$ cat src/rtl/ads8528_host_ctrl.sv
// Host-side controller for the ADS8528 parallel interface: config write, conversion
// start, BUSY handshake and an 8-word read frame streamed out with channel tags.
module ads8528_host_ctrl #(
  parameter int T_WRL        = 2,
  parameter int T_WRH        = 2,
  parameter int T_CONVST     = 2,
  parameter int T_RDL        = 3,
  parameter int T_RDH        = 2,
  parameter int BUSY_TIMEOUT = 1024,
  parameter int NUM_CH       = 8
) (
  input  logic        CLK,
  input  logic        RST,
  input  logic        cfg_start,
  input  logic [31:0] cfg_word,
  input  logic        conv_start,
  output logic        ready,
  output logic        cfg_done,
  output logic        CS_N,
  output logic        WR_N,
  output logic        RD_N,
  output logic        CONVST_A,
  output logic        CONVST_B,
  output logic        CONVST_C,
  output logic        CONVST_D,
  input  logic        BUSY,
  input  logic [15:0] DB_in,
  output logic [15:0] DB_out,
  output logic        DB_oe,
  output logic        sample_valid,
  output logic [15:0] sample_data,
  output logic [2:0]  sample_ch,
  output logic        frame_done,
  output logic        timeout_err
);

  localparam int MAX_T01 = (T_WRL > T_WRH) ? T_WRL : T_WRH;
  localparam int MAX_T23 = (T_CONVST > T_RDL) ? T_CONVST : T_RDL;
  localparam int MAX_T4  = (T_RDH > BUSY_TIMEOUT) ? T_RDH : BUSY_TIMEOUT;
  localparam int MAX_TA  = (MAX_T01 > MAX_T23) ? MAX_T01 : MAX_T23;
  localparam int MAX_T   = (MAX_TA > MAX_T4) ? MAX_TA : MAX_T4;
  localparam int CNT_W   = (MAX_T > 1) ? $clog2(MAX_T) : 1;
  localparam logic [2:0] LAST_CH = 3'(NUM_CH - 1);

  typedef enum logic [2:0] {
    IDLE, WR_LO, WR_HI, CV_HI, WB_HI, WB_LO, RD_LO, RD_HI
  } state_t;

  state_t           state_reg;
  logic [CNT_W-1:0] cnt_reg;
  logic [31:0]      cfg_reg;
  logic             w_reg;
  logic [2:0]       ch_reg;
  logic             busy_meta_reg;
  logic             busy_s_reg;
  logic             convst_reg;

  assign CONVST_A = convst_reg;
  assign CONVST_B = convst_reg;
  assign CONVST_C = convst_reg;
  assign CONVST_D = convst_reg;

  // BUSY comes straight from the ADC pin, so it is resynchronised before use.
  always_ff @(posedge CLK or posedge RST) begin
    if (RST) begin
      busy_meta_reg <= 1'b0;
      busy_s_reg    <= 1'b0;
    end else begin
      busy_meta_reg <= BUSY;
      busy_s_reg    <= busy_meta_reg;
    end
  end

  always_ff @(posedge CLK or posedge RST) begin
    if (RST) begin
      state_reg    <= IDLE;
      cnt_reg      <= '0;
      cfg_reg      <= '0;
      w_reg        <= 1'b0;
      ch_reg       <= '0;
      ready        <= 1'b1;
      cfg_done     <= 1'b0;
      CS_N         <= 1'b1;
      WR_N         <= 1'b1;
      RD_N         <= 1'b1;
      convst_reg   <= 1'b0;
      DB_out       <= '0;
      DB_oe        <= 1'b0;
      sample_valid <= 1'b0;
      sample_data  <= '0;
      sample_ch    <= '0;
      frame_done   <= 1'b0;
      timeout_err  <= 1'b0;
    end else begin
      cfg_done     <= 1'b0;
      sample_valid <= 1'b0;
      frame_done   <= 1'b0;
      timeout_err  <= 1'b0;
      case (state_reg)
        IDLE: begin
          if (cfg_start) begin
            cfg_reg   <= cfg_word;
            w_reg     <= 1'b0;
            cnt_reg   <= CNT_W'(T_WRL - 1);
            ready     <= 1'b0;
            CS_N      <= 1'b0;
            WR_N      <= 1'b0;
            DB_oe     <= 1'b1;
            DB_out    <= cfg_word[31:16];
            state_reg <= WR_LO;
          end else if (conv_start) begin
            cnt_reg    <= CNT_W'(T_CONVST - 1);
            ready      <= 1'b0;
            convst_reg <= 1'b1;
            state_reg  <= CV_HI;
          end
        end
        WR_LO: begin
          if (cnt_reg == '0) begin
            cnt_reg   <= CNT_W'(T_WRH - 1);
            WR_N      <= 1'b1;
            state_reg <= WR_HI;
          end else begin
            cnt_reg <= cnt_reg - CNT_W'(1);
          end
        end
        WR_HI: begin
          if (cnt_reg != '0) begin
            cnt_reg <= cnt_reg - CNT_W'(1);
          end else if (!w_reg) begin
            w_reg     <= 1'b1;
            cnt_reg   <= CNT_W'(T_WRL - 1);
            WR_N      <= 1'b0;
            DB_out    <= cfg_reg[15:0];
            state_reg <= WR_LO;
          end else begin
            cfg_done  <= 1'b1;
            ready     <= 1'b1;
            CS_N      <= 1'b1;
            DB_oe     <= 1'b0;
            state_reg <= IDLE;
          end
        end
        CV_HI: begin
          if (cnt_reg == '0) begin
            cnt_reg    <= CNT_W'(BUSY_TIMEOUT - 1);
            convst_reg <= 1'b0;
            state_reg  <= WB_HI;
          end else begin
            cnt_reg <= cnt_reg - CNT_W'(1);
          end
        end
        WB_HI: begin
          if (busy_s_reg) begin
            cnt_reg   <= CNT_W'(BUSY_TIMEOUT - 1);
            state_reg <= WB_LO;
          end else if (cnt_reg == '0) begin
            timeout_err <= 1'b1;
            ready       <= 1'b1;
            state_reg   <= IDLE;
          end else begin
            cnt_reg <= cnt_reg - CNT_W'(1);
          end
        end
        WB_LO: begin
          if (!busy_s_reg) begin
            ch_reg    <= '0;
            cnt_reg   <= CNT_W'(T_RDL - 1);
            CS_N      <= 1'b0;
            RD_N      <= 1'b0;
            state_reg <= RD_LO;
          end else if (cnt_reg == '0) begin
            timeout_err <= 1'b1;
            ready       <= 1'b1;
            state_reg   <= IDLE;
          end else begin
            cnt_reg <= cnt_reg - CNT_W'(1);
          end
        end
        RD_LO: begin
          // Capture on the final low cycle so the ADC output delay has elapsed.
          if (cnt_reg == '0) begin
            sample_data  <= DB_in;
            sample_ch    <= ch_reg;
            sample_valid <= 1'b1;
            frame_done   <= (ch_reg == LAST_CH);
            RD_N         <= 1'b1;
            cnt_reg      <= CNT_W'(T_RDH - 1);
            state_reg    <= RD_HI;
          end else begin
            cnt_reg <= cnt_reg - CNT_W'(1);
          end
        end
        RD_HI: begin
          if (cnt_reg != '0) begin
            cnt_reg <= cnt_reg - CNT_W'(1);
          end else if (ch_reg != LAST_CH) begin
            ch_reg    <= ch_reg + 3'd1;
            cnt_reg   <= CNT_W'(T_RDL - 1);
            RD_N      <= 1'b0;
            state_reg <= RD_LO;
          end else begin
            CS_N      <= 1'b1;
            ready     <= 1'b1;
            state_reg <= IDLE;
          end
        end
        default: state_reg <= IDLE;
      endcase
    end
  end

endmodule

$ cat config.mk
export PLATFORM = asap7
export DESIGN_NAME = ads8528_host_ctrl
export DESIGN_NICKNAME = d
export VERILOG_FILES = /design/src/rtl/ads8528_host_ctrl.sv
export SDC_FILE = /design/constraint.sdc
export NUM_CORES = 1
export LEC_CHECK = 0
export BUFFER_PORTS_ARGS = -buffer_cell BUFx3_ASAP7_75t_R
export CORE_ASPECT_RATIO = 0.9
export CORE_MARGIN = 2
export CORE_UTILIZATION = 56
export CORNER = TC
export DETAILED_ROUTE_END_ITERATION = 10
export PLACE_DENSITY = 0.84
export REMOVE_ABC_BUFFERS = 1
export SLEW_MARGIN = 20
export SYNTH_ARGS = -nofsm -noshare
export SYNTH_HDL_FRONTEND = slang
export SYNTH_SLANG_ARGS = --single-unit
$ cat constraint.sdc
# times in ps, capacitances in fF
create_clock -name CLK -period 471 [get_ports CLK]
set_input_delay 117.75 -clock CLK [delete_from_list [all_inputs] [get_ports CLK]]
set_output_delay 117.75 -clock CLK [all_outputs]
set_load 1 [all_outputs]
# Word-level counts from Yosys, hierarchy flattened
# Cells that the tools add are included.
# op_classes
mux,73
order_cmp,0
add_sub_neg,2
n_shift,0
div_mod_pow,0
reduce_logical,24
n_eq_ne,27
multipliers,0
bitwise,0
# op_table
operator,n
$mux 10,11
$pmux 10 s7,1
$mux 16,3
$mux 3,14
$mux 1,33
$pmux 16 s2,1
$ne 2x2->1 const B,15
$pmux 3 s8,1
$reduce_and 4->1,4
$eq 3x3->1 const B,5
$ne 3x3->1 const B,4
$logic_not 10->1,1
$reduce_and 5->1,2
$reduce_bool 10->1,1
$sub 10x1->10 const B,1
$pmux 1 s2,4
$reduce_and 8->1,1
$reduce_and 7->1,1
$eq 3x2->1 const B,2
$pmux 1 s3,2
$pmux 3 s2,1
$reduce_and 3->1,2
$reduce_and 6->1,1
$reduce_bool 2->1,3
10 further kinds,12
# totals
memories,0
output_inout_bits,48
ram_bits,0
latchBits,0
register_bits,80
elab_cells,146
inputBits,53
romBits,0

# Depth between registers and ports, before layout
# Gate-level depths: netlist (run 1).
# logic_depth
depth_word,4
depth_mapped,8
depth_no_buf,5

# Worst setup path before layout (run 1)
# No wires, ideal clock.
# synth_timing
path_type,register to register
startpoint,reg cnt_reg[1]
endpoint,reg cnt_reg[4]
path_slack_ps,188.7
path_stages_with_launch,7
path_buffers,1
arrival_ps,254.0
t_required_ps,442.7
setup_ps,28.3
synth_period_minus_slack_ps,282.3
path_cell_list,DFFASRHQNx1 > AND5x2 > NAND3x2 > AO21x1 > BUFx6f > OA211x2 > OAI21x1
# synth_via
elab_chain_len,4
elab_cells_between_ends,14
cone_classes,add/sub (1); eq/ne (2); mux (8); reduce/logical (3)
# synth_lines
item,line_no,text
from (decl),50,logic [CNT_W-1:0] cnt_reg;
from (signal assigned),104,cnt_reg <= CNT_W'(T_WRL - 1);
from (signal assigned),112,cnt_reg <= CNT_W'(T_CONVST - 1);
from (signal assigned),120,cnt_reg <= CNT_W'(T_WRH - 1);
$sub 10x1->10 or $logic_not 10->1 (tied branches),--,
$mux 10,"157, 172",
"$mux 10, on equally long branches","154, 166",
$pmux 10 s7,99,case (state_reg)
# Parallel ways exist; a longest one is shown, timed or not.
# A chain may end at the register's enable or synchronous reset.

# Final worst setup path (run 1)
# layout_timing
startpoint,reg cnt_reg[0]
endpoint,reg sample_ch[1]
# layout_via
elab_chain_len,2
# layout_lines
item,line_no,text
$logic_not 10->1,182,if (cnt_reg == '0) begin
$reduce_and 2->1 (no source line),--,
to (signal assigned),184,sample_ch <= ch_reg;
to (decl),32,"output logic [2:0] sample_ch,"
# No other way between the ends.

==> results of run 1 <==
-- cells by family after synthesis --
group	after synthesis
DFF	80
xor gates and xnor gates	4
other	1
and+or+nand+nor	97
AOI/OAI and AO/OA	155
buffers and inverters	98
-- how the worst max path moves through the flow --
| stage | end | depth (start not counted) |
|---|---|---|
| final | sample_ch[1] | 4 |
| after floorplan | CS_N | 1 |
| after global placement | sample_data[6] | 4 |
| after detailed placement | sample_data[9] | 4 |
| after global routing | sample_data[7] | 4 |
| after CTS | sample_data[9] | 4 |
-- metal layers --
metal	up-vias	global-route usage, %	wire [um]
M7	-	0	0
M2	2495	17.1	470
M6	0	0	0
M5	0	2.64	61
M1	1698	-	-
M3	358	14.6	621
M4	64	3.47	172
-- synth_stat cells --
cell type	instances
DFFASRHQNx1	80
INVx1	62
OA21x2	56
NAND2x1	42
AO21x1	29
OA211x2	27
AOI21x1	20
BUFx2	17
OAI21x1	12
AND3x1	10
AND2x2	8
BUFx3	8
NOR2x1	8
BUFx6f	7
OR4x1	6
AND4x2	5
OR3x1	5
AOI22x1	4
OR2x2	4
XNOR2x2	4
AND4x1	3
BUFx4f	3
AO32x1	2
OA22x2	2
AND3x2	1
AND5x2	1
AO21x2	1
AO221x1	1
AO22x1	1
INVx2	1
NAND3x1	1
NAND3x2	1
OR2x4	1
OR5x1	1
TIEHIx1	1
-- final cells by class --
class | instances | area share [%]
clock inverters | 1 | 0.114
clock buffers | 14 | 2.19
repair buffers | 107 | 12.2
flip-flops and latches | 80 | 39.7
well taps | 72 | 2.75
inverters | 63 | 3.64
multi-input cells | 256 | 34.8
tie cells | 80 | 4.58
-- stage by stage --
| stage | hold slack, ps | power, uW | utilization (%) | cells | cell area, um^2 |
|---|---|---|---|---|---|
| 6_report | 43.4 | 966 | 70.7 | 673 | 76.4 |
| 5_1_grt | 45.2 | 1010 | 70.7 | 673 | 76.4 |
| 4_1_cts | 42.8 | 968 | 70.7 | 673 | 76.4 |
| 3_5_place_dp | 47.7 | 841 | 69.0 | 658 | 74.6 |
| 3_3_place_gp | 47.0 | 830 | 69.0 | 658 | 74.6 |
| 2_1_floorplan | 46.6 | 713 | - | 479 | 63.2 |
-- power breakdown --
part | internal [uW] | switching [uW]
logic | 249 | 232
registers | 291 | 62.4
clock network | 66.0 | 65.1
-- worst max-delay path, delay by kind of cell (launching register included) --
kind               cells  cell delay [ps]
AOI/OAI and AO/OA      1               43
and+or+nand+nor        3              207
DFF                    1               88
==> results.md, run 1 <==
* Status: completed
* Nets@finish at 650
* Synth Cell Area at around 63 um^2
* Xor/xnor cell area share of the yosys netlist at 1.02%
* Power Density at 12600 nW/um^2
* CTS resizes at 0
* Minimum clock period after layout at 367 ps
* # DRC at 0
* R2R setup slack at 104 ps
* Dominant cell type by area after synthesis: DFFASRHQNx1
* Critical Path Sink Type: flop
* Final-report setup violation count at 0
* CTS Sinks at 80
* Main combinational cell family by area after synthesis: compound AO/OA/AOI/OAI gates
* Startpoint types: flop
* RR Endpoint: sample_ch[1]
* GPL Wtd Cong at 0.581
* Mean area per synthesized cell at 0.145 um^2
* CTS Buffer Depth at 2
* Hold path cells at 1
* Slew Limit Headroom at 46.0%
* Via count at 4615
* Largest stage delay on the critical path at 96 ps
* Gate Count Post-Synth at 435
* Hold Vio Cnt, Final at 0
* Final worst path period share at 77.9%
* Layout cell share with drive strength beyond 1 at 39.1%
* FMAX at 2730 MHz
* Clock Latency Late Sink at 64 ps
* R2r startpoint: cnt_reg[0]
* Register area share after synthesis at 48.1%
* ANT cells at 0
* WS Path Type: flop to flop
* Total track usage at 7.67%
* Critical path arrival at 412 ps
* Yosys reg bits at 80
* LEAKAGE at 0.0589 uW
* Simple-gate share of the synthesized area at between 10% and 20%
* Max VDD drop at around 5.6 mV
* Final slew viol count at 0
* Ys Warns at 1
* Final setup margin at 104 ps
* CP cell instances: AND5x2, AND3x2, NAND2x1, OA21x2
* Wire per inst at 1.97 um
* Chip height at 14.1 um
* Clock slew at reported path FFs at 23 ps
* RSZ-0062 raised after global routing: no
* Initial core utilization at 58.3%
* I/O pin cnt at 101
* Worst-path maximum fanout at 32
* Final WL at 1330 um
* Vias/cell at 6.86
* Clock root buffer: BUFx4
* Final antenna-violating net count at 0
* Detailed Routing Iterations Pass 1 at 4
* Total negative slack at 0 ps
* Core region area at 108 um^2
* Row count at 36
* Syn-to-layout area delta at 21.2%
* CTS tree: built
* Share of the synthesized area in the top cell type at 48.1%
* Adder-cell share of the synthesized area at 0%
* DRT iter0 DRCs at 106
* Hold crit path type: flop to flop
* Cts hold-fix bufs at 0
* Most frequent cells in the layout: BUFx3 (107), DFFASRHQNx1 (80), TIEHIx1 (80), INVx1 (61), OA21x2 (56)
* Register area at 30.3 um^2
* Synth cell types at 35
* Reg2Reg Depth at 4
* Die width at 15.2 um
* Port-buffer cells at 100
* H-tree Lvls at 3
* WP data required at 516 ps
* First-pass GRT wire length at 2130 um
* Hold EP: busy_s_reg
* Die Area at 214 um^2
* DPL Wire Length at about 1000 um
* CTS Buf Count at 9
* Critical path launch point: cnt_reg[0]
* Leading cell type in the layout, fill and taps excluded: BUFx3
* Vias in the first global route at 4138
* Compound-Gate Fraction of Synth Area at 26.4%
* Synth top area cells: DFFASRHQNx1 (48%), OA21x2 (9.1%), NAND2x1 (5.8%), OA211x2 (5.0%), INVx1 (4.3%)
* Slew @ Worst Pin at 173 ps
* Post-CTS Setup Repair Bufs at 0
* HP Start: busy_meta_reg
* Multi-input logic area at between 20 and 30 um^2
* # fillers at between 500 and 600
* Slowest-stage cell, CP: NAND2x1
* Largest net degree at the start of global routing at 38
* Max Cap Viol at 0
* Remaining Overflow, GRT at 0
* Place WS at approximately 110 ps
* Worst Skew at 4.23 ps
Power figures use the tool's default switching activity.
==> run 2: changes to the inputs <==
- CORE_UTILIZATION: 56 -> 51
- PLACE_DENSITY: 0.84 -> 0.81
- clock period: 471 -> 335 ps (I/O delays scaled with it)
==> results.md, run 2 (same netlist as run 1, synthesis figures left out) <==
* WP data required at 382 ps (-134 ps)
* CP cell instances: BUFx6f, INVx2, OR4x1, AO21x1, NAND2x1, AO21x2
* Chip height at 14.5 um (+3.4%)
* Initial core utilization at 52.7% (-5.6 points)
* ANT cells at 0 (unchanged)
* Slew @ Worst Pin at 182 ps (+9.19 ps)
* # fillers at 640 (+13%)
* Slew Limit Headroom at 43.1% (-2.9 points)
* Hold crit path type: input port to flop
* Switch Pwr at 518 uW (+44%)
* Minimum clock period after layout at 315 ps (-51.6 ps)
* DP Cell Count at 672 (+2.1%)
* Power Density at 17600 nW/um^2 (+39%)
* Largest stage delay on the critical path at 62 ps (-34 ps)
* Clock power frac at 12.3% (-1.3 points)
* CTS tree: built
* Critical path arrival at 362 ps (-49 ps)
* Total track usage at 7.52% (-0.15 points)
* Largest net degree at the start of global routing at 26 (-32%)
* Place WS at 28.1 ps (-84.5 ps)
* HP Start: BUSY
* Max Cap Viol at 0 (unchanged)
* CTS Buf Count at 9 (unchanged)
* Multi-input logic area at 26.6 um^2 (unchanged)
* DPL Wire Length at 1060 um (+4.0%)
* Final WL at 1390 um (+5.1%)
* DRT iter0 DRCs at 104 (-1.9%)
* Final slew viol count at 0 (unchanged)
* GPL Wtd Cong at 0.578 (-0.64%)
* Reg power frac at 36.0% (-0.6 points)
* Finished Layout Cells at 686 (+1.9%)
* Detailed Routing Iterations Pass 1 at 3 (-1)
* H-tree Lvls at 3 (unchanged)
* Post-CTS Setup Repair Bufs at 0 (unchanged)
* RSZ-0062 raised after global routing: no
* Final core utilization at 64.7% (-6.0 points)
* Buf+Inv Stages, Crit Path at 2 (+2)
* CTS Sinks at 80 (unchanged)
* Final antenna-violating net count at 0 (unchanged)
* M3 wire length at 640 um (+3.1%)
* Remaining Overflow, GRT at 0 (unchanged)
* Worst-path maximum fanout at 17 (-47%)
* Slowest-stage cell, CP: DFFASRHQNx1
* Hold Vio Cnt, Final at 0 (unchanged)
* Row count at 38 (+5.6%)
* Power Internal at 845 uW (+39%)
* Die Area at 229 um^2 (+7.1%)
* Vias/cell at 6.79 (-1.0%)
* Syn-to-layout area delta at 22.8%
* Register area at 30.3 um^2 (unchanged)
* First-pass GRT wire length at 2220 um (+4.5%)
* Clock slew at reported path FFs at 27 ps (+4 ps)
* Port-buffer cells at 100 (unchanged)
* Cell Area, Placed at 75.9 um^2 (+1.7%)
* Worst Skew at 5.11 ps (+0.876 ps)
* Routed length on M2 at 519 um (+10%)
* Wire per inst at 2.03 um (+3.1%)
* DR WL M4 at 166 um (-3.5%)
* Clock root buffer: BUFx4
* Vias in the first global route at 4244 (+2.6%)
* FMAX at 3170 MHz (+16%)
* Final instance area at 77.4 um^2 (+1.3%)
* Final setup margin at 19.8 ps (-84.4 ps)
* Startpoint types: flop
* Cts hold-fix bufs at 0 (unchanged)
* LEAKAGE at 0.0607 uW (+3.1%)
* CTS Buffer Depth at 2 (unchanged)
* Status: completed
* Final-report setup violation count at 0 (unchanged)
* Layout cell share with drive strength beyond 1 at 40.0% (+0.90 points)
* CP top delay family: simple AND/OR/NAND/NOR gates
* Core region area at 120 um^2 (+11%)
* Via count at 4655 (+0.87%)
* Critical Path Sink Type: flop
* Leading cell type in the layout, fill and taps excluded: BUFx3
* Net Sw Frac at 38.0% (+0.78 points)
* R2r startpoint: state_reg[0]
* Combinational Power Share at 51.7% (+1.9 points)
* Critical path launch point: state_reg[0]
* # DRC at 0 (unchanged)
* Die width at 15.7 um (+3.5%)
* Nets@finish at 660 (+1.5%)
* CTS resizes at 0 (unchanged)
* Clock Latency Late Sink at 66 ps (+2 ps)
* Most frequent cells in the layout: BUFx3 (112), DFFASRHQNx1 (80), TIEHIx1 (80), INVx1 (61), OA21x2 (56)
* Final worst path period share at 94.1% (+16 points)
* WS Path Type: flop to flop
* I/O pin cnt at 101 (unchanged)
* Max VDD drop at 4.31 mV (-23%)
-- run 2: changes by cell type in the layout (fill, tap and decap cells not counted) --
| cell | change |
|---|---|
| BUFx3 | +5 |
| INVx5 | +1 |
| BUFx10 | -2 |
| BUFx2 | -2 |
| BUFx6f | +5 |
| INVx6 | +1 |
| INVx3 | +2 |
| INVx4 | -1 |
-- run 2: worst reg2reg max path, stage by stage, from the launching register on --
cell,delay (ps)
DFFASRHQNx1,62
BUFx6f,29
INVx2,28
OR4x1,47
AO21x1,52
NAND2x1,48
AO21x2,31
-- run 2: cell type report --
type                    instances  area share (%)
tie cells                      80            4.52
multi-input cells             256            34.3
clock buffers                  10            1.45
repair buffers                117            13.6
well taps                      76            2.86
clock inverters                 4           0.471
flip-flops and latches         80            39.2
inverters                      63            3.60
-- run 2: final timing paths --
kind	slack, ps	endpoint	depth (start not counted)
worst min-delay path	16	busy_meta_reg	1
min in group asynchronous	37	DB_out[8]	2
worst min register to register	46	busy_s_reg	1
worst max register to register	20	cnt_reg[2]	6
worst max-delay path	20	cnt_reg[2]	6
max in group asynchronous	203	cnt_reg[3]	3
-- run 2: routing by layer --
layer / up-vias / global-route usage, % / part of all wire, %
M1: 1717 / - / -
M2: 2494 / 17.6 / 37
M3: 382 / 13.8 / 46
M4: 62 / 3.00 / 12
M5: 0 / 2.65 / 4.9
M6: 0 / 0 / 0
M7: - / 0 / 0
-- run 2: power by group through the flow --
stage / logic [uW] / clock network [uW] / registers, uW
floorplan: 486 / 0 / 517
global placement: 695 / 0 / 497
detailed placement: 705 / 0 / 500
CTS: 707 / 170 / 491
global route: 740 / 179 / 498
finish: 705 / 167 / 491
-- run 2: stage by stage --
step	power, uW	TNS [ps]	hold WS (ps)
floorplan	1000	-2420	46.6
global placement	1190	0	47.5
detailed placement	1200	0	47.6
CTS	1370	0	13.1
global route	1420	0	10.5
finish	1360	0	15.8
==> run 3: changes to the inputs <==
- CORE_UTILIZATION: 51 -> 50
- PLACE_DENSITY: 0.81 -> 0.8
==> results.md, run 3 (same netlist as run 1, synthesis figures left out) <==
* Slew Limit Headroom at 43.0% (-0.12 points)
* Final worst path period share at 96.3% (+2.2 points)
* Syn-to-layout area delta at 23.4%
* Final slew viol count at 0 (unchanged)
* Initial core utilization at 52.2% (-0.48 points)
* RR Endpoint: sample_data[2]
* CTS Buf Count at 9 (unchanged)
* Vias/cell at 6.74 (-0.63%)
* First-pass GRT wire length at 2220 um (-0.27%)
* Final-report setup violation count at 0 (unchanged)
* Die width at 15.8 um (+0.74%)
* Final setup margin at 12.5 ps (-7.33 ps)
* Slew @ Worst Pin at 182 ps (+0.395 ps)
* HP Start: BUSY
* Power Density at 17700 nW/um^2 (+0.28%)
* CTS tree: built
* Critical Path Sink Type: flop
* Status: completed
* Vias in the first global route at 4314 (+1.6%)
* CP cell instances: AND5x2, AND3x2, BUFx3, AO21x1, OA21x2
* Clock slew at reported path FFs at 24 ps (-2 ps)
* Hold crit path type: input port to flop
* Row count at 38 (unchanged)
* RSZ-0062 raised after global routing: no
* Slowest-stage cell, CP: DFFASRHQNx1
* Critical path launch point: cnt_reg[3]
* Hold path cells at 1 (unchanged)
* R2r startpoint: cnt_reg[3]
* Minimum clock period after layout at 322 ps (+7.33 ps)
* WS Path Type: flop to flop
* Wire per inst at 2.03 um (-0.30%)
* Reg2Reg Depth at 5 (-1)
* DRT iter0 DRCs at 142 (+37%)
* WP data required at 382 ps (about the same)
* Worst-path maximum fanout at 20 (+3)
* CTS Sinks at 80 (unchanged)
* Multi-input logic area at 26.6 um^2 (+0.22%)
* I/O pin cnt at 101 (unchanged)
* Largest stage delay on the critical path at 78 ps (+16 ps)
* # fillers at 660 (+3.1%)
* Via count at 4666 (+0.24%)
* Nets@finish at 664 (+0.61%)
* Largest net degree at the start of global routing at 31 (+19%)
* Startpoint types: flop
* Die Area at 232 um^2 (+1.5%)
* LEAKAGE at 0.0608 uW (+0.19%)
* Detailed Routing Iterations Pass 1 at 3 (unchanged)
* R2R setup slack at 13 ps (-7 ps)
* H-tree Lvls at 3 (unchanged)
* ANT cells at 0 (unchanged)
* # DRC at 0 (unchanged)
* Critical path arrival at 370 ps (+7 ps)
* Clock root buffer: BUFx4
* Chip height at 14.7 um (+0.72%)
* Total track usage at 7.42% (-0.10 points)
* DPL Wire Length at 1070 um (+0.99%)
* Core region area at 121 um^2 (+0.93%)
* Place WS at 12.8 ps (-15.3 ps)
* Max VDD drop at 4.34 mV (+0.70%)
* Final WL at 1400 um (+0.57%)
* Final antenna-violating net count at 0 (unchanged)
* FMAX at 3100 MHz (-2.3%)
* Layout cell share with drive strength beyond 1 at 40.7% (+0.75 points)
* CTS Buffer Depth at 2 (unchanged)
* Hold EP: busy_meta_reg
* Worst Skew at 4.15 ps (-0.956 ps)
* Remaining Overflow, GRT at 0 (unchanged)
* Total power at 1370 uW (+0.77%)
* Hold Vio Cnt, Final at 0 (unchanged)
* Max Cap Viol at 0 (unchanged)
* GPL Wtd Cong at 0.577 (about the same)
* Register area at 30.3 um^2 (unchanged)
* Most frequent cells in the layout: BUFx3 (120), DFFASRHQNx1 (80), TIEHIx1 (80), INVx1 (61), OA21x2 (56)
* Leading cell type in the layout, fill and taps excluded: BUFx3
* Port-buffer cells at 100 (unchanged)
* Clock Latency Late Sink at 64 ps (-2 ps)
run 3: cell count changes in the layout (fill, tap and decap cells not counted):
| cell | delta |
|---|---|
| BUFx3 | +8 |
| BUFx6f | -4 |
| INVx4 | +2 |
| BUFx2 | +1 |
| BUFx8 | +1 |
| INVx5 | -1 |
| INVx6 | -1 |
| NAND2x1 | -1 |
| NAND2x2 | +1 |
run 3: stage by stage:
| step | TNS, ps | utilization, % | hold slack [ps] | cells | cell area, um^2 |
|---|---|---|---|---|---|
| global placement | 0 | 63.0 | 46.9 | 676 | 76.0 |
| finish | 0 | 64.4 | 16.1 | 692 | 77.8 |
| detailed placement | 0 | 63.0 | 47.1 | 676 | 76.0 |
| floorplan | -2420 | - | 46.6 | 479 | 63.2 |
| global route | 0 | 64.4 | 11.0 | 692 | 77.8 |
| CTS | 0 | 64.4 | 14.4 | 692 | 77.7 |
run 3: final cells by class:
type | count | share of cell area (%)
clock buffer | 12 | 1.76
sequential | 80 | 39.0
timing repair buffer | 121 | 13.7
tap | 76 | 2.85
inverter | 63 | 3.58
clock inverter | 4 | 0.412
multi-input combinational | 256 | 34.2
tie | 80 | 4.50
run 3: worst max-delay path: cells and delay by family (launching register included):
kind                   cells  cell delay (ps)
AND/OR/NAND/NOR            2              127
flip-flops                 1               78
AO/OA/AOI/OAI              2               47
buffers and inverters      1               45
run 3: worst max-delay path by stage:
stage | end | cells after the start
3_3_place_gp | sample_data[7] | 4
5_1_grt | cnt_reg[2] | 5
2_1_floorplan | ready | 5
4_1_cts | sample_data[1] | 4
3_5_place_dp | sample_data[8] | 4
6_report | sample_data[2] | 5
run 3: where the power goes:
group	switching, uW	internal, uW	total (uW)
sequential	90.0	409	499
clock	97.7	78.8	176
combinational	330	367	697
run 3: timing repair:
item / in CTS / in global routing
hold buffers: 0 / 0
gates resized for setup: 0 / 1
setup buffers: 0 / 0
endpoints found under the setup margin: 0 / 11
run 3: per-layer routing:
| layer | wire length, um | GRT usage, % |
|---|---|---|
| M2 | 518 | 17.1 |
| M5 | 76 | 2.99 |
| M4 | 163 | 3.05 |
| M7 | 0 | 0 |
| M3 | 645 | 13.6 |
| M6 | 0 | 0 |
